**src/rtl/gfx_pkg.sv**
```systemverilog
// Shared definitions for the draw command path: opcodes, engine indices and
// the dispatcher state encoding.
package gfx_pkg;

  localparam int unsigned OPC_W   = 4;
  localparam int unsigned NUM_ENG = 3;

  localparam logic [OPC_W-1:0] OP_NOP      = 4'd0;
  localparam logic [OPC_W-1:0] OP_LINE     = 4'd1;
  localparam logic [OPC_W-1:0] OP_CIRCLE   = 4'd2;
  localparam logic [OPC_W-1:0] OP_FILLRECT = 4'd3;
  localparam logic [OPC_W-1:0] OP_SYNC     = 4'd4;

  localparam int unsigned ENG_LINE = 0;
  localparam int unsigned ENG_CIRC = 1;
  localparam int unsigned ENG_FILL = 2;

  typedef enum logic {
    S_RUN  = 1'b0,
    S_SYNC = 1'b1
  } disp_state_e;

  // One-hot engine select for a draw opcode; zero for NOP, SYNC and illegal codes.
  function automatic logic [NUM_ENG-1:0] op_engine(input logic [OPC_W-1:0] op);
    logic [NUM_ENG-1:0] eng;
    eng = '0;
    case (op)
      OP_NOP:      eng = '0;
      OP_LINE:     eng = NUM_ENG'(1) << ENG_LINE;
      OP_CIRCLE:   eng = NUM_ENG'(1) << ENG_CIRC;
      OP_FILLRECT: eng = NUM_ENG'(1) << ENG_FILL;
      default:     eng = '0;
    endcase
    return eng;
  endfunction

endpackage

```
**src/rtl/cmd_fifo.sv**
```systemverilog
// Command FIFO: synchronous, power-of-2 depth, pointer-based storage.
// Ports: i_push/i_wdata write side, i_pop read side (both ignored when
// full/empty respectively), o_head_data_c = oldest entry, o_full_c/o_empty_c
// flags from the registered count, o_count = registered occupancy.
module cmd_fifo #(
  parameter int unsigned WIDTH = 68,
  parameter int unsigned DEPTH = 4
) (
  input  logic                     clk,
  input  logic                     rst_,
  input  logic                     i_push,
  input  logic [WIDTH-1:0]         i_wdata,
  input  logic                     i_pop,
  output logic                     o_full_c,
  output logic                     o_empty_c,
  output logic [WIDTH-1:0]         o_head_data_c,
  output logic [$clog2(DEPTH):0]   o_count
);

  localparam int unsigned AW = $clog2(DEPTH);
  localparam int unsigned CW = AW + 1;

  logic [WIDTH-1:0] r_mem [DEPTH];
  logic [AW-1:0]    r_wptr;
  logic [AW-1:0]    r_rptr;
  logic             w_wr;
  logic             w_rd;

  assign o_full_c      = (o_count == CW'(DEPTH));
  assign o_empty_c     = (o_count == '0);
  assign o_head_data_c = r_mem[r_rptr];
  assign w_wr          = i_push & ~o_full_c;
  assign w_rd          = i_pop & ~o_empty_c;

  // Storage needs no reset; validity is tracked by the pointers and count.
  always_ff @(posedge clk) begin
    if (w_wr) begin
      r_mem[r_wptr] <= i_wdata;
    end
  end

  // Pointers wrap naturally because DEPTH is a power of 2.
  always_ff @(posedge clk or negedge rst_) begin
    if (!rst_) begin
      r_wptr  <= '0;
      r_rptr  <= '0;
      o_count <= '0;
    end else begin
      if (w_wr) r_wptr <= r_wptr + AW'(1);
      if (w_rd) r_rptr <= r_rptr + AW'(1);
      case ({w_wr, w_rd})
        2'b10:   o_count <= o_count + CW'(1);
        2'b01:   o_count <= o_count - CW'(1);
        default: o_count <= o_count;
      endcase
    end
  end

endmodule

```
**src/rtl/draw_cmd_dispatcher.sv**
```systemverilog
// Draw command dispatcher: buffers decoded commands and starts the line,
// circle and fill-rect engines strictly in order, tracking outstanding work.
// Ports: cmd_* = command input handshake; eng_start_out/eng_params_out =
// registered engine launch; eng_done_in = engine completion pulses;
// idle_out, err_out (sticky illegal-opcode / spurious-done), disp_count_out.
module draw_cmd_dispatcher
  import gfx_pkg::*;
#(
  parameter int unsigned NUM_ENGINES = 3,
  parameter int unsigned DEPTH       = 4,
  parameter int unsigned PARAM_W     = 64,
  parameter int unsigned CNT_W       = 16
) (
  input  logic                   clk,
  input  logic                   rst_,
  input  logic [OPC_W-1:0]       cmd_opcode,
  input  logic [PARAM_W-1:0]     cmd_params,
  input  logic                   cmd_rts_in,
  output logic                   cmd_rtr_out,
  output logic [NUM_ENGINES-1:0] eng_start_out,
  output logic [PARAM_W-1:0]     eng_params_out,
  input  logic [NUM_ENGINES-1:0] eng_done_in,
  output logic                   idle_out,
  output logic [1:0]             err_out,
  output logic [CNT_W-1:0]       disp_count_out
);

  localparam int unsigned CMD_W  = OPC_W + PARAM_W;
  localparam int unsigned FCNT_W = $clog2(DEPTH) + 1;

  logic                   w_push;
  logic                   w_pop;
  logic                   w_full;
  logic                   w_empty;
  logic [CMD_W-1:0]       w_head;
  logic [FCNT_W-1:0]      w_fifo_cnt;
  logic [OPC_W-1:0]       w_head_op;
  logic [PARAM_W-1:0]     w_head_params;
  logic [NUM_ENGINES-1:0] w_head_eng;
  logic [NUM_ENGINES-1:0] w_free;
  logic [NUM_ENGINES-1:0] w_out_after_done;
  logic [NUM_ENGINES-1:0] w_start;
  logic                   w_eval;
  logic                   w_sync_clear;
  logic                   w_illegal;
  logic                   w_sync_hold;

  logic [NUM_ENGINES-1:0] r_outstanding;
  logic                   r_fresh;
  disp_state_e            r_state;

  cmd_fifo #(
    .WIDTH (CMD_W),
    .DEPTH (DEPTH)
  ) u_fifo (
    .clk           (clk),
    .rst_          (rst_),
    .i_push        (w_push),
    .i_wdata       ({cmd_opcode, cmd_params}),
    .i_pop         (w_pop),
    .o_full_c      (w_full),
    .o_empty_c     (w_empty),
    .o_head_data_c (w_head),
    .o_count       (w_fifo_cnt)
  );

  assign cmd_rtr_out = ~w_full;
  assign w_push      = cmd_rts_in & ~w_full;
  assign idle_out    = (w_fifo_cnt == '0) & ~|r_outstanding;

  assign {w_head_op, w_head_params} = w_head;
  assign w_head_eng       = NUM_ENGINES'(op_engine(w_head_op));
  assign w_illegal        = (w_head_op > OP_SYNC);
  assign w_free           = ~r_outstanding | eng_done_in;
  assign w_out_after_done = r_outstanding & ~eng_done_in;
  assign w_sync_clear     = ~|w_out_after_done;

  // A command written on the previous edge sits as head for one cycle before
  // it is evaluated; older entries are evaluated as soon as they reach head.
  assign w_eval = ~w_empty & ~r_fresh;

  // Dispatch decode for the head entry; at most one pop per cycle.
  always_comb begin
    w_pop       = 1'b0;
    w_start     = '0;
    w_sync_hold = 1'b0;
    if (w_eval) begin
      if ((r_state == S_SYNC) || (w_head_op == OP_SYNC)) begin
        w_pop       = w_sync_clear;
        w_sync_hold = ~w_sync_clear;
      end else if (|w_head_eng) begin
        if (|(w_head_eng & w_free)) begin
          w_pop   = 1'b1;
          w_start = w_head_eng;
        end
      end else begin
        // NOP and illegal opcodes are simply retired.
        w_pop = 1'b1;
      end
    end
  end

  // State, outstanding tracking and all registered outputs.
  always_ff @(posedge clk or negedge rst_) begin
    if (!rst_) begin
      r_state        <= S_RUN;
      r_fresh        <= 1'b0;
      r_outstanding  <= '0;
      eng_start_out  <= '0;
      eng_params_out <= '0;
      err_out        <= '0;
      disp_count_out <= '0;
    end else begin
      r_fresh       <= w_push & (w_fifo_cnt == FCNT_W'(w_pop));
      // A start on the same edge as a done keeps the engine marked busy.
      r_outstanding <= w_out_after_done | w_start;
      eng_start_out <= w_start;
      if (|w_start) begin
        eng_params_out <= w_head_params;
        disp_count_out <= disp_count_out + CNT_W'(1);
      end
      if (w_eval & w_illegal & (r_state == S_RUN)) begin
        err_out[0] <= 1'b1;
      end
      if (|(eng_done_in & ~r_outstanding & ~w_start)) begin
        err_out[1] <= 1'b1;
      end
      case (r_state)
        S_RUN:   if (w_sync_hold) r_state <= S_SYNC;
        S_SYNC:  if (w_pop) r_state <= S_RUN;
        default: r_state <= S_RUN;
      endcase
    end
  end

endmodule

```
**config.mk**
```make
export PLATFORM = ihp-sg13g2
export DESIGN_NAME = draw_cmd_dispatcher
export DESIGN_NICKNAME = d
export VERILOG_FILES = /design/src/rtl/gfx_pkg.sv /design/src/rtl/cmd_fifo.sv /design/src/rtl/draw_cmd_dispatcher.sv
export SDC_FILE = /design/constraint.sdc
export NUM_CORES = 1
export LEC_CHECK = 0
export BUFFER_PORTS_ARGS = -buffer_cell sg13g2_buf_2
export CORE_ASPECT_RATIO = 1.2
export CORE_MARGIN = 25
export CORE_UTILIZATION = 35
export DETAILED_ROUTE_END_ITERATION = 12
export SETUP_SLACK_MARGIN = 0.15
export SLEW_MARGIN = 20
export SYNTH_ARGS = -nofsm -noshare
export SYNTH_HDL_FRONTEND = slang
export SYNTH_SLANG_ARGS = --single-unit
```
**constraint.sdc**
```tcl
create_clock -name clk -period 3 [get_ports clk]
set_clock_uncertainty 0.1 [all_clocks]
set_input_delay 0.3 -clock clk [delete_from_list [all_inputs] [get_ports clk]]
set_output_delay 0.3 -clock clk [all_outputs]
set_load 0.03 [all_outputs]
```
# Word level (Yosys, flattened, before mapping)
# Memory sizes are Yosys's and may differ from the RTL's.
# Cells that the tools add are included.
classes:
  n_mul: 0
  eq_ne: 8
  div: 0
  add_sub_neg: 5
  mux: 17
  reduce_logical: 11
  n_bitwise: 21
  magnitude_cmp: 1
  shift: 0
ops:
  columns: ["cell", "count"]
  rows:
  - ["$reduce_or A3 Y1", 6]
  - ["$add A16 B1 Y16 const B", 1]
  - ["$and A3 B3 Y3", 4]
  - ["$mux W3", 4]
  - ["$mux W1", 10]
  - ["$not A3 Y3", 3]
  - ["$pmux W3 S3", 1]
  - ["$and A1 B1 Y1", 8]
  - ["$eq A4 B2 Y1 const B", 2]
  - ["$or A3 B3 Y3", 2]
  - ["$pmux W3 S2", 1]
  - ["$add A2 B1 Y2 const B", 2]
  - ["$eq A4 B1 Y1 const B", 1]
  - ["$eq A4 B3 Y1 const B", 1]
  - ["$gt A4 B3 Y1 const B", 1]
  - ["$not A1 Y1", 4]
  - ["$add A3 B1 Y3 const B", 1]
  - ["$eq A3 B1 Y1", 1]
  - ["$eq A3 B3 Y1 const B", 1]
  - ["$logic_not A3 Y1", 1]
  - ["$sub A3 B1 Y3 const B", 1]
  - ["$eq A2 B1 Y1 const B", 1]
  - ["$eq A2 B2 Y1 const B", 1]
  - ["$logic_not A1 Y1", 2]
  - ["other kinds (3)", 3]
word_totals:
  in_bits: 74
  romBits: 0
  out_inout_bits: 87
  word_cells: 75
  ram_bits: 272
  latchBits: 0
  n_memories: 1
  ff_bits: 97
memory_table:
  columns: ["name", "depth", "width", "rd", "rd_ports_with_merged_regs", "write_ports", "line", "text"]
  rows:
  - ["u_fifo.r_mem", 4, 68, 1, 0, 1, "cmd_fifo.sv:23", "logic [WIDTH-1:0] r_mem [DEPTH];"]

# Depth between registers and ports, before layout
# Gate-level depths: netlist of run 1.
# An unclocked memory read counts as a cell.
depth:
  depth_word: 12
  depth_mapped: 11
  ltp_nobuf: 7

# By module
# Synthesis of run 1 repeated with hierarchy kept, for this count alone.
unflattened:
  hier_cells: 966
  area_unflattened_um2: 29542.0
modules_own_cells:
  columns: ["mod", "area_each_um2", "seq_area_each_um2", "cells_each", "instances"]
  rows:
  - ["cmd_fifo", 22823.3, 13667.9, 712, 1]
  - ["draw_cmd_dispatcher", 6718.6, 4409.0, 254, 1]

# Worst setup path before layout of run 1
# No wires, ideal clock.
synth_timing:
  path_kind: "reg-to-reg"
  from: "reg u_fifo.r_rptr[0]"
  to: "reg disp_count_out[12]"
  period_less_slack_ns: 1.701
  setup_time_ns: 0.126
  arrival_ns: 1.474
  path_stages_with_launch: 11
  t_required_ns: 2.774
  path_slack_ns: 1.299
  path_buffers: 3
  cell_sequence: "dfrbpq_1 buf_8 mux4_1 nand4_1 nor4_2 or3_1 buf_8 and2_2 buf_8 nand4_1 xnor2_1"
synth_via:
  elab_chain_len: 10
  word_cells_on_any_way: 15
  cone_classes: "4 x eq/ne; 5 x mux; 1 x bitwise; 4 x reduce/logical; 1 x memory"
synth_lines:
  columns: ["item", "line", "text"]
  rows:
  - ["from (decl)", "cmd_fifo.sv:25", "logic [AW-1:0] r_rptr;"]
  - ["from (signal assigned)", "cmd_fifo.sv:50", "if (w_rd) r_rptr <= r_rptr + AW'(1);"]
  - ["$mem_v2 Z4 W68 (*)", null, null]
  - ["$eq A4 B2 Y1 or $eq A4 B1 Y1 (tied branches)", "gfx_pkg.sv:27", "case (op)"]
  - ["$pmux W3 S3", "gfx_pkg.sv:27", null]
  - ["$and A3 B3 Y3", "draw_cmd_dispatcher.sv:92", "if (|(w_head_eng & w_free)) begin"]
  - ["$reduce_or A3 Y1", "draw_cmd_dispatcher.sv:92", null]
  - ["$mux W3", "draw_cmd_dispatcher.sv:92", null]
  - ["$mux W3", "draw_cmd_dispatcher.sv:91", "end else if (|w_head_eng) begin"]
  - ["$mux W3 (*)", "draw_cmd_dispatcher.sv:88", "if ((r_state == S_SYNC) || (w_head_op == OP_SYNC)) begin"]
  - ["$mux W3 (*)", "draw_cmd_dispatcher.sv:87", "if (w_eval) begin"]
  - ["net w_start[0]", "draw_cmd_dispatcher.sv:42", "logic [NUM_ENGINES-1:0] w_start;"]
  - ["$reduce_or A3 Y1 (*)", "draw_cmd_dispatcher.sv:118", "if (|w_start) begin"]
  - ["to (signal assigned)", "draw_cmd_dispatcher.sv:120", "disp_count_out <= disp_count_out + CNT_W'(1);"]
  - ["to (decl)", "draw_cmd_dispatcher.sv:25", "output logic [CNT_W-1:0] disp_count_out"]
# The timed path passes the listed nets; every way through them passes the cells marked *.
# A chain may end at the register's enable or synchronous reset.

# Final worst setup path of run 1
layout_timing:
  from: "reg u_fifo.r_rptr[0]"
  to: "reg eng_params_out[39]"
layout_via:
  elab_chain_len: 10
  word_cells_on_any_way: 15
  cone_classes: "4 x eq/ne; 5 x mux; 1 x bitwise; 4 x reduce/logical; 1 x memory"
layout_lines:
  columns: ["item", "line", "text"]
  rows:
  - ["$mem_v2 Z4 W68 (*)", null, null]
  - ["$eq A4 B2 Y1 or $eq A4 B1 Y1 (tied branches)", "gfx_pkg.sv:27", null]
  - ["$pmux W3 S3", "gfx_pkg.sv:27", null]
  - ["$and A3 B3 Y3", "draw_cmd_dispatcher.sv:92", null]
  - ["$reduce_or A3 Y1", "draw_cmd_dispatcher.sv:92", null]
  - ["$mux W3", "draw_cmd_dispatcher.sv:92", null]
  - ["$mux W3", "draw_cmd_dispatcher.sv:91", null]
  - ["$mux W3 (*)", "draw_cmd_dispatcher.sv:88", null]
  - ["$mux W3 (*)", "draw_cmd_dispatcher.sv:87", null]
  - ["net w_start[0]", "draw_cmd_dispatcher.sv:42", null]
  - ["$reduce_or A3 Y1 (*)", "draw_cmd_dispatcher.sv:118", null]
  - ["to (signal assigned)", "draw_cmd_dispatcher.sv:119", "eng_params_out <= w_head_params;"]
  - ["to (decl)", "draw_cmd_dispatcher.sv:21", "output logic [PARAM_W-1:0] eng_params_out,"]
# Marked as above.

==> results.md, run 1 <==
- Status: finished clean
- Gr ovfl total: 0
- # DRC: 0
- CTS tree: done
- Crit Path Class: register to register
- Hold Fails Final Rpt: 0
- Total die area: 0.113 mm^2
- Synth Instances: 951
- Fin cells: 1476
- Final net count: 1549
- Worst-margin pin slew: 0.710 ns
- Chip width: 311 um
- Peak VDD IR: 4720 uV
- Num CTS Buffers: 56
- Average footprint of a synthesized cell: 30.0 um^2
- Static leakage: 3130 nW
- Clock sinks: 369
- Slew headroom: 71.7%
- CP Capture Type: register
- Wire per inst: 33.7 um
- Via-per-instance ratio: 5.82
- Most common cell after layout, fill and taps aside: dfrbpq_1
- First-pass GRT wire length: 75000 um
- Worst Hold Class: input port to register
- Max-Cap Viols: 0
- Critical Path RT: 3.06 ns
- Max-fanout violation count: 0
- Initial Utilization: 35.4%
- Fin crit share: 74.4%
- I/O Buffers: 160
- Root Buffer: buf_16
- GRT Resource Usage Total: 5.78%
- Layout Area Growth over Synthesis: 21.8%
- Post-Route WL: 49800 um
- Global placer's final weighted congestion: 0.510
- Clock buffer depth: 3
- DRT antenna net count: 0
- Initial antenna violation count: 0
- Commonest cells after routing, fill and taps aside: dfrbpq_1, mux2_1, tiehi
- CTS H-tree depth: 3
- Die height: 363 um
- Final setup viols: 0
- Synth warn: 1
- Post-CTS Resized: 0
- Well Taps: 0
- DP Cell Count: 1417
- Layout Utilization: 43.1%
- RSZ-0062 raised after global routing: false
- Arrival time at the worst endpoint: 2.29 ns
- Top FF cell, synth: dfrbpq_1
- # hold bufs at CTS: 0
- Clk pin slew, worst setup/hold paths: 0.02 ns
- Seq/Total Area, Yosys: 63.3%
- Initial DRC Count: 290
- CP most frequent cell: buf_1
- Setup bufs post-CTS: 0
- Synth cell types: 31
- Fin Setup TNS: 0 ns
- Worst skew pair latency: 0.28 ns
- Share of post-route cells with drive strength above 1: 15.3%
- Vias: 8583
- Mapped Area: 0.0285 mm^2
- Pin count of the biggest net entering global routing: 9
- Fin crit period: 2.23 ns
- Total core area: 0.0806 mm^2
- Setup crit start kind: register
- PwrDens: 610 mW/mm^2
- Diodes inserted: 0
- Total I/O pin count: 161
- Slew Limit Fails: 0
- Site Rows: 82
- Max Clk Rate: 0.448 GHz
- CP max stage cell: dfrbpq_1
- Worst-path cell chain: mux4_1 -> or2_1 -> nor4_2 -> or3_1 -> buf_1 -> buf_1 -> mux2_1
- Crit Path Max Fanout: 8
- Vias in the first global route: 9867
- Hold_ws: 0.113 ns
- HPWL Detailed: 37200 um
- FF+latch count, synth: 369
- Max incr delay on CP: 0.33 ns
- DR pass1 iterations: 4
-- synthesized netlist by cell type (5+ instances only) --
library cell / count / share of area, %
nor2_1: 7 / 0.18
nand3_1: 5 / 0.16
nand4_1: 7 / 0.27
buf_2: 16 / 0.51
nor3_1: 7 / 0.22
inv_1: 9 / 0.17
buf_1: 43 / 1.1
or2_1: 6 / 0.19
xor2_1: 5 / 0.25
nor2b_1: 5 / 0.16
dfrbpq_1: 369 / 63
nand2_1: 9 / 0.23
xnor2_1: 18 / 0.92
mux2_1: 339 / 22
mux4_1: 68 / 9.1
-- final timing paths --
kind | start | endpoint | slack [ns] | cells past startpoint
worst min register to register | disp_count_out[8] | disp_count_out[8] | 0.19 | 1
worst max-delay path | u_fifo.r_rptr[0] | eng_params_out[39] | 0.77 | 7
max in group asynchronous | rst_ | eng_params_out[22] | 1.92 | 4
worst max register to register | u_fifo.r_rptr[0] | eng_params_out[39] | 0.77 | 7
worst min-delay path | eng_done_in[2] | err_out[1] | 0.11 | 3
min in group asynchronous | rst_ | eng_params_out[15] | 0.20 | 1
-- critical path, delay by kind of cell, from the launching register on --
| family | cells | cell delay (ns) |
|---|---|---|
| buf+inv | 2 | 0.52 |
| flops | 1 | 0.33 |
| mux | 2 | 0.53 |
| simple gates | 3 | 0.63 |
-- power by group --
group	switching, W	internal, W	total, W
registers	0.000843	0.0101	0.0109
logic	0.00242	0.00360	0.00602
clock network	0.00146	0.00281	0.00427
-- kinds of logic (layout without fill, tap and decap cells) --
family	count (synthesis)	count (layout)	share of synthesized area, %
AOI/OAI and AO/OA	10	10	0.337
xor gates and xnor gates	23	23	1.17
muxes	407	407	30.6
other	1	272	0.0254
and+or+nand+nor	69	69	2.39
DFF	369	369	63.3
buffers and inverters	72	326	2.10
-- sequential cells by signal, indices dropped and copies added (netlist names) --
register,flops
disp_count_out,16
eng_params_out,64
eng_start_out,3
err_out,2
r_fresh,1
r_outstanding,3
r_state,1
u_fifo.o_count,3
u_fifo.r_mem,272
u_fifo.r_rptr,2
u_fifo.r_wptr,2
-- stage by stage --
stage                     cell area [um^2]  setup WS (ns)  total power, W
after global placement               32100          0.776          0.0170
after detailed placement             32100          0.681          0.0171
after global routing                 34800          0.538          0.0221
final                                34800          0.768          0.0212
after CTS                            34800          0.668          0.0214
after floorplan                      30500           1.30          0.0155
-- final cells by class --
| type | instances | area, um^2 |
|---|---|---|
| sequential | 369 | 18100 |
| multi-input combinational | 509 | 9850 |
| fill | 4528 | 45900 |
| clock inverter | 1 | 5.44 |
| timing repair buffer | 258 | 2180 |
| clock buffer | 58 | 2630 |
| inverter | 9 | 49.0 |
| tie | 272 | 1970 |
-- layer usage --
metal	track usage, %	wire length (um)
Metal2	13.2	25300
Metal3	10.2	24300
Metal4	0.0225	137
Metal5	0	0
(Power assumes the default switching activity.)
==> inputs of run 2 (changes only) <==
- ABC_AREA: default -> 1
- clock period: 3 -> 2.3 ns (I/O delays scaled with it)
==> run 2 against run 1 <==
Final cell count is 66% higher. Critical path depth is 10 higher. Non-clock buffer count is 123 higher. Core utilization is 0.39 points lower. Final area is 6.3% higher. Sequential power is 27% higher. Synthesized area is 7.3% higher. Combinational power is 26% higher. Setup slack worse by 0.45 ns. Total power is 27% higher. Critical path type unchanged.
==> results.md, run 2 <==
- Status: finished clean
- DRT antenna net count: 0 (unchanged)
- Crit Path Max Fanout: 8 (unchanged)
- Diodes inserted: 0 (unchanged)
- Max-Cap Viols: 0 (unchanged)
- Area leader, netlist: dfrbpq_1
- Static leakage: 3280 nW (+4.6%)
- Arrival time at the worst endpoint: 2.03 ns (-0.26 ns)
- Clock buffer depth: 3 (unchanged)
- Critical Path RT: 2.35 ns (-0.71 ns)
- FF+latch count, synth: 369 (unchanged)
- Vias in the first global route: 13900 (+40%)
- Share of post-route cells with drive strength above 1: 11.6% (-3.7 points)
- Most area-consuming cells after synthesis: dfrbpq_1, o21ai_1, nand2_1
- Reg2reg setup slack: 0.32 ns (-0.45 ns)
- Top cells by count, synth: o21ai_1, nand2_1, dfrbpq_1
- Final setup viols: 0 (unchanged)
- Initial DRC Count: 532 (+83%)
- Chip width: 320 um (+3.0%)
- Top FF cell, synth: dfrbpq_1
- Initial antenna violation count: 0 (unchanged)
- R2r endpoint: eng_params_out[31]
- CP Capture Type: register
- Post-Route WL: 58700 um (+18%)
- Wire per inst: 23.9 um (-29%)
- Clock sinks: 369 (unchanged)
- CTS tree: done
- Final net count: 2529 (+63%)
- Top-count cell post-synth: o21ai_1
- Slew Limit Fails: 0 (unchanged)
- HPWL Detailed: 45300 um (+22%)
- Max-fanout violation count: 0 (unchanged)
- DR pass1 iterations: 4 (unchanged)
- Most common cell after layout, fill and taps aside: o21ai_1
- Reg2reg start: u_fifo.r_rptr[0]
- Vias: 13200 (+54%)
- Seq/Total Area, Yosys: 59.1% (-4.3 points)
- Hold Fails Final Rpt: 0 (unchanged)
- Pin count of the biggest net entering global routing: 9 (unchanged)
- Worst Hold Class: input port to register
- First-pass GRT wire length: 91900 um (+23%)
- Global placer's final weighted congestion: 0.507 (-0.51%)
- Crit Path Class: register to register
- Synth warn: 1 (unchanged)
- Fin crit period: 1.98 ns (-0.255 ns)
- # DRC: 0 (unchanged)
- Post-synth top area share: 59.1% (-4.3 points)
- Fin crit share: 86.0% (+12 points)
- Site Rows: 85 (+3.7%)
- Synth cell types: 29 (-6.5%)
- PwrDens: 728 mW/mm^2 (+19%)
- Worst skew pair latency: 0.29 ns (about the same)
- CTS H-tree depth: 3 (unchanged)
- Well Taps: 0 (unchanged)
- R2r worst-path depth: 17 (+10)
- Die height: 374 um (+3.1%)
- Slew headroom: 87.3% (+16 points)
- Largest registers: u_fifo.r_mem (272), eng_params_out (64), disp_count_out (16)
- # fillers: 5377 (+19%)
- Max FFs per register: 272 (unchanged)
- Average footprint of a synthesized cell: 16.4 um^2 (-45%)
- Mapped Area: 0.0306 mm^2 (+7.3%)
- Setup crit start kind: register
- I/O Buffers: 160 (unchanged)
- Root Buffer: buf_16
- Layout Utilization: 42.7% (-0.39 points)
- Via-per-instance ratio: 5.38 (-7.6%)
- Initial Utilization: 35.4% (about the same)
- Placed inst area: 0.0343 mm^2 (+6.7%)
- Synth Instances: 1869 (+97%)
- Total Power: 0.0269 W (+27%)
- Gr ovfl total: 0 (unchanged)
- CP Launch Point: u_fifo.r_rptr[0]
- Peak VDD IR: 11600 uV (+150%)
- CP endpoint: eng_params_out[31]
- Clk pin slew, worst setup/hold paths: 0.02 ns (about the same)
- Total core area: 0.0865 mm^2 (+7.3%)
- Total die area: 0.120 mm^2 (+6.2%)
- Top reg by flops: u_fifo.r_mem
- Post-Place Worst Slack: 0.249 ns (-0.432 ns)
- Worst-margin pin slew: 0.319 ns (-0.391 ns)
- Max Clk Rate: 0.506 GHz (+13%)
- Finished Cell Area: 0.0370 mm^2 (+6.3%)
- Commonest cells after routing, fill and taps aside: o21ai_1, nand2_1, dfrbpq_1
- Total I/O pin count: 161 (unchanged)
- Layout Area Growth over Synthesis: 20.8%
- Num CTS Buffers: 56 (unchanged)
- Final WS setup: 0.322 ns (-0.445 ns)
- Fin Setup TNS: 0 ns (unchanged)
- GRT Resource Usage Total: 6.43% (+0.65 points)
- RSZ-0062 raised after global routing: false
## run 2: changes by cell type after synthesis, moves of 19 or more
cell     previous run  this run
buf_1              43        62
nand2_1             9       385
inv_1               9       220
mux2_1            339         0
nor2_1              7        74
buf_2              16        45
mux4_1             68         0
o21ai_1             4       537
a21oi_1             3        70
## run 2: critical path, stage by stage (launching register included)
cell and delay, ns:
dfrbpq_1 0.28, inv_8 0.05, buf_2 0.12, nand2_1 0.05
nand3_1 0.11, nand2_2 0.07, nand2_2 0.08, nor2_2 0.08
and2_1 0.11, nand2_2 0.07, inv_2 0.04, nor2_2 0.04
nand2_2 0.07, buf_8 0.12, buf_1 0.17, buf_1 0.17
nand2_1 0.07, o21ai_1 0.04
## run 2: how the worst min path moves through the flow
stage	start	end	slack [ns]	depth (start not counted)
2_1_floorplan	u_fifo.r_mem[1][0]	u_fifo.r_mem[1][0]	0.17	2
3_5_place_dp	disp_count_out[15]	disp_count_out[15]	0.18	1
6_report	eng_done_in[0]	err_out[1]	0.08	3
5_1_grt	cmd_params[52]	u_fifo.r_mem[0][52]	0.04	3
4_1_cts	cmd_params[10]	u_fifo.r_mem[1][10]	0.03	3
3_3_place_gp	disp_count_out[15]	disp_count_out[15]	0.17	1
## run 2: routing by layer
layer	vias to the layer above	global-route usage, %	wire length, um
Metal2	5862	15.3	31000
Metal5	-	0	0
Metal3	105	10.8	27100
Metal4	0	0.0429	597
Metal1	7236	-	-
## run 2: power breakdown
group	total, W	internal, W	switching [W]
clock network	0.00556	0.00367	0.00189
logic	0.00760	0.00266	0.00494
registers	0.0138	0.0128	0.000973
## run 2: through the flow
stage,cells,hold slack (ns)
CTS,2454,0.0337
floorplan,2140,0.168
detailed placement,2394,0.179
global route,2456,0.0395
global placement,2394,0.171
finish,2456,0.0790
## run 2: kinds of logic (layout without fill, tap and decap cells)
logic type | Yosys count | in the layout | synth area share [%]
DFF | 369 | 369 | 59.1
and+or+nand+nor | 523 | 523 | 13.0
AOI/OAI and AO/OA | 608 | 608 | 18.0
xor gates and xnor gates | 18 | 18 | 0.854
buffers and inverters | 350 | 666 | 9.02
other | 1 | 272 | 0.0237
## run 2: what timing repair did
item                                    in CTS  in global routing
hold buffers                                 1                  0
endpoints found under the setup margin       0                 18
setup buffers                                0                  2
endpoints found under the hold margin        1                  0
resized for setup                            0                  3
## run 2: cell type report
type	count	area [um^2]	area share, %
flip-flops and latches	369	18100	48.9
multi-input cells	1149	9760	26.4
repair buffers	381	3260	8.81
clock buffers	58	2630	7.12
tie cells	272	1970	5.34
inverters	226	1260	3.41
clock inverters	1	5.44	0.0147
==> inputs of run 3 (changes only) <==
- CELL_PAD_IN_SITES_DETAIL_PLACEMENT: default -> 0
- CELL_PAD_IN_SITES_GLOBAL_PLACEMENT: default -> 1
- PLACE_DENSITY_LB_ADDON: default -> 0.1
==> run 3 against run 2 <==
Setup slack improved by 0.092 ns. Sequential power about the same. Wire length grew 3.3%.
==> results.md, run 3 (synthesis results as in run 2) <==
- Status: finished clean
- CTS tree: done
- # DRC: 0 (unchanged)
- Worst Hold Class: input port to register
- Max-fanout violation count: 0 (unchanged)
- Reg2reg setup slack: 0.41 ns (+0.09 ns)
- CP max stage cell: dfrbpq_1
- Worst hold start: eng_done_in[0]
- Reg2reg start: u_fifo.o_count[0]
- Arrival time at the worst endpoint: 1.94 ns (-0.09 ns)
- Max incr delay on CP: 0.23 ns (-0.05 ns)
- Commonest cells after routing, fill and taps aside: o21ai_1, nand2_1, dfrbpq_1
- Clock buffer depth: 3 (unchanged)
- Total die area: 0.120 mm^2 (unchanged)
- I/O Buffers: 160 (unchanged)
- DR pass1 iterations: 4 (unchanged)
- DP Cell Count: 2392 (-0.084%)
- Root Buffer: buf_16
- Site Rows: 85 (unchanged)
- Slew Limit Fails: 0 (unchanged)
- Global placer's final weighted congestion: 0.508 (+0.16%)
- Clock sinks: 369 (unchanged)
- Wire per inst: 24.7 um (+3.4%)
- Area of the multi-input gates: 0.00976 mm^2 (unchanged)
- Static leakage: 3270 nW (-0.21%)
- First-pass GRT wire length: 93600 um (+1.8%)
- Total core area: 0.0865 mm^2 (unchanged)
- Layout Utilization: 42.6% (-0.14 points)
- Fin crit period: 1.89 ns (-0.0919 ns)
- HPWL Detailed: 46500 um (+2.7%)
- Fin cells: 2452 (-0.16%)
- Fin crit share: 82.0% (-4.0 points)
- Layout Area Growth over Synthesis: 20.4%
- Max-Cap Viols: 0 (unchanged)
- Max Clk Rate: 0.530 GHz (+4.9%)
- Clk pin slew, worst setup/hold paths: 0.03 ns (about the same)
- Final setup viols: 0 (unchanged)
- Vias in the first global route: 14000 (+1.2%)
- DRT antenna net count: 0 (unchanged)
- CTS H-tree depth: 3 (unchanged)
- R2r endpoint: u_fifo.r_mem[3][32]
- Diodes inserted: 0 (unchanged)
- Worst-margin pin slew: 0.306 ns (-0.0128 ns)
- Worst Hold Depth: 3 (unchanged)
- Chip width: 320 um (unchanged)
- Peak VDD IR: 19500 uV (+68%)
- Post-Route WL: 60700 um (+3.3%)
- Fin Setup TNS: 0 ns (unchanged)
- Slew headroom: 87.8% (+0.51 points)
- PwrDens: 732 mW/mm^2 (+0.62%)
- Setup crit start kind: register
- Initial Utilization: 35.4% (unchanged)
- Vias: 13100 (-0.92%)
- Worst skew pair latency: 0.28 ns (about the same)
- Top reg by flops: u_fifo.r_mem
- Worst Hold End: err_out[1]
- Via-per-instance ratio: 5.34 (-0.75%)
- Critical Path RT: 2.35 ns (about the same)
- Num CTS Buffers: 56 (unchanged)
- Die height: 374 um (unchanged)
- Crit Path Max Fanout: 8 (unchanged)
- RSZ-0062 raised after global routing: false
- Setup bufs post-CTS: 0 (unchanged)
- Worst-path cell chain: nor2_2 -> nand2_1 -> nand2_1 -> inv_1 -> nand3_1 -> buf_2 -> buf_1 -> buf_1 -> o21ai_1
- Largest registers: u_fifo.r_mem (272), eng_params_out (64), disp_count_out (16)
- CP Capture Type: register
- Total I/O pin count: 161 (unchanged)
- GRT Resource Usage Total: 6.64% (+0.21 points)
- R2r worst-path depth: 9 (-8)
- Share of post-route cells with drive strength above 1: 10.9% (-0.67 points)
- Initial DRC Count: 351 (-34%)
- Hold Fails Final Rpt: 0 (unchanged)
- Initial antenna violation count: 0 (unchanged)
- Pin count of the biggest net entering global routing: 9 (unchanged)
- Final net count: 2525 (-0.16%)
- Max FFs per register: 272 (unchanged)
- Final WS setup: 0.414 ns (+0.0919 ns)
- Well Taps: 0 (unchanged)
- Post-Place Worst Slack: 0.354 ns (+0.105 ns)
- # fillers: 5426 (+0.91%)
- Gr ovfl total: 0 (unchanged)
- Crit Path Class: register to register
- Most common cell after layout, fill and taps aside: o21ai_1
- FF/Latch Area: 0.0181 mm^2 (about the same)
run 3: stage by stage:
| stage | hold slack [ns] | instance area (um^2) | total power [W] |
|---|---|---|---|
| 2_1_floorplan | 0.168 | 32600 | 0.0197 |
| 3_3_place_gp | 0.172 | 34200 | 0.0215 |
| 3_5_place_dp | 0.177 | 34200 | 0.0216 |
| 4_1_cts | 0.0148 | 36800 | 0.0273 |
| 5_1_grt | 0.0434 | 36800 | 0.0287 |
| 6_report | 0.0659 | 36800 | 0.0270 |
run 3: worst max path at each step:
stage / start / slack [ns] / cells after the start / end
floorplan: u_fifo.r_rptr[0] / 0.83 / 18 / disp_count_out[11]
global placement: u_fifo.o_count[0] / 0.37 / 9 / u_fifo.r_mem[3][30]
detailed placement: u_fifo.r_rptr[0] / 0.35 / 17 / eng_params_out[47]
CTS: u_fifo.r_rptr[0] / 0.35 / 17 / disp_count_out[2]
global route: u_fifo.r_rptr[1] / 0.17 / 17 / eng_params_out[47]
finish: u_fifo.o_count[0] / 0.41 / 9 / u_fifo.r_mem[3][32]
run 3: where the power goes:
group / switching (W) / internal, W / total [W]
clock: 0.00193 / 0.00367 / 0.00560
combinational: 0.00498 / 0.00267 / 0.00765
sequential: 0.000948 / 0.0128 / 0.0137
run 3: layout make-up:
type	instances	area share, %
Inverter	226	3.42
Sequential cell	369	49.1
Multi-Input combinational cell	1149	26.5
Clock inverter	1	0.0148
Clock buffer	58	7.14
Timing Repair Buffer	377	8.50
Tie cell	272	5.36
run 3: repair_timing:
item | in CTS | in global routing
hold buffers | 1 | 0
endpoints found under the setup margin | 0 | 9
hold endpoints to repair | 1 | 0
resized for setup | 0 | 3
run 3: critical path: cells and delay by family (launching register included):
family                 cells  cell delay, ns
AND/OR/NAND/NOR            4            0.55
buffers and inverters      4            0.77
AO/OA/AOI/OAI              1            0.11
flip-flops                 1            0.23
run 3: layer usage:
| layer | wire (um) | up-vias | part of all wire (%) | global-route usage, % |
|---|---|---|---|---|
| Metal1 | - | 7243 | - | - |
| Metal2 | 29700 | 5776 | 49 | 14.6 |
| Metal3 | 30600 | 63 | 50 | 12.2 |
| Metal4 | 354 | 0 | 0.58 | 0 |
| Metal5 | 0 | - | 0 | 0 |
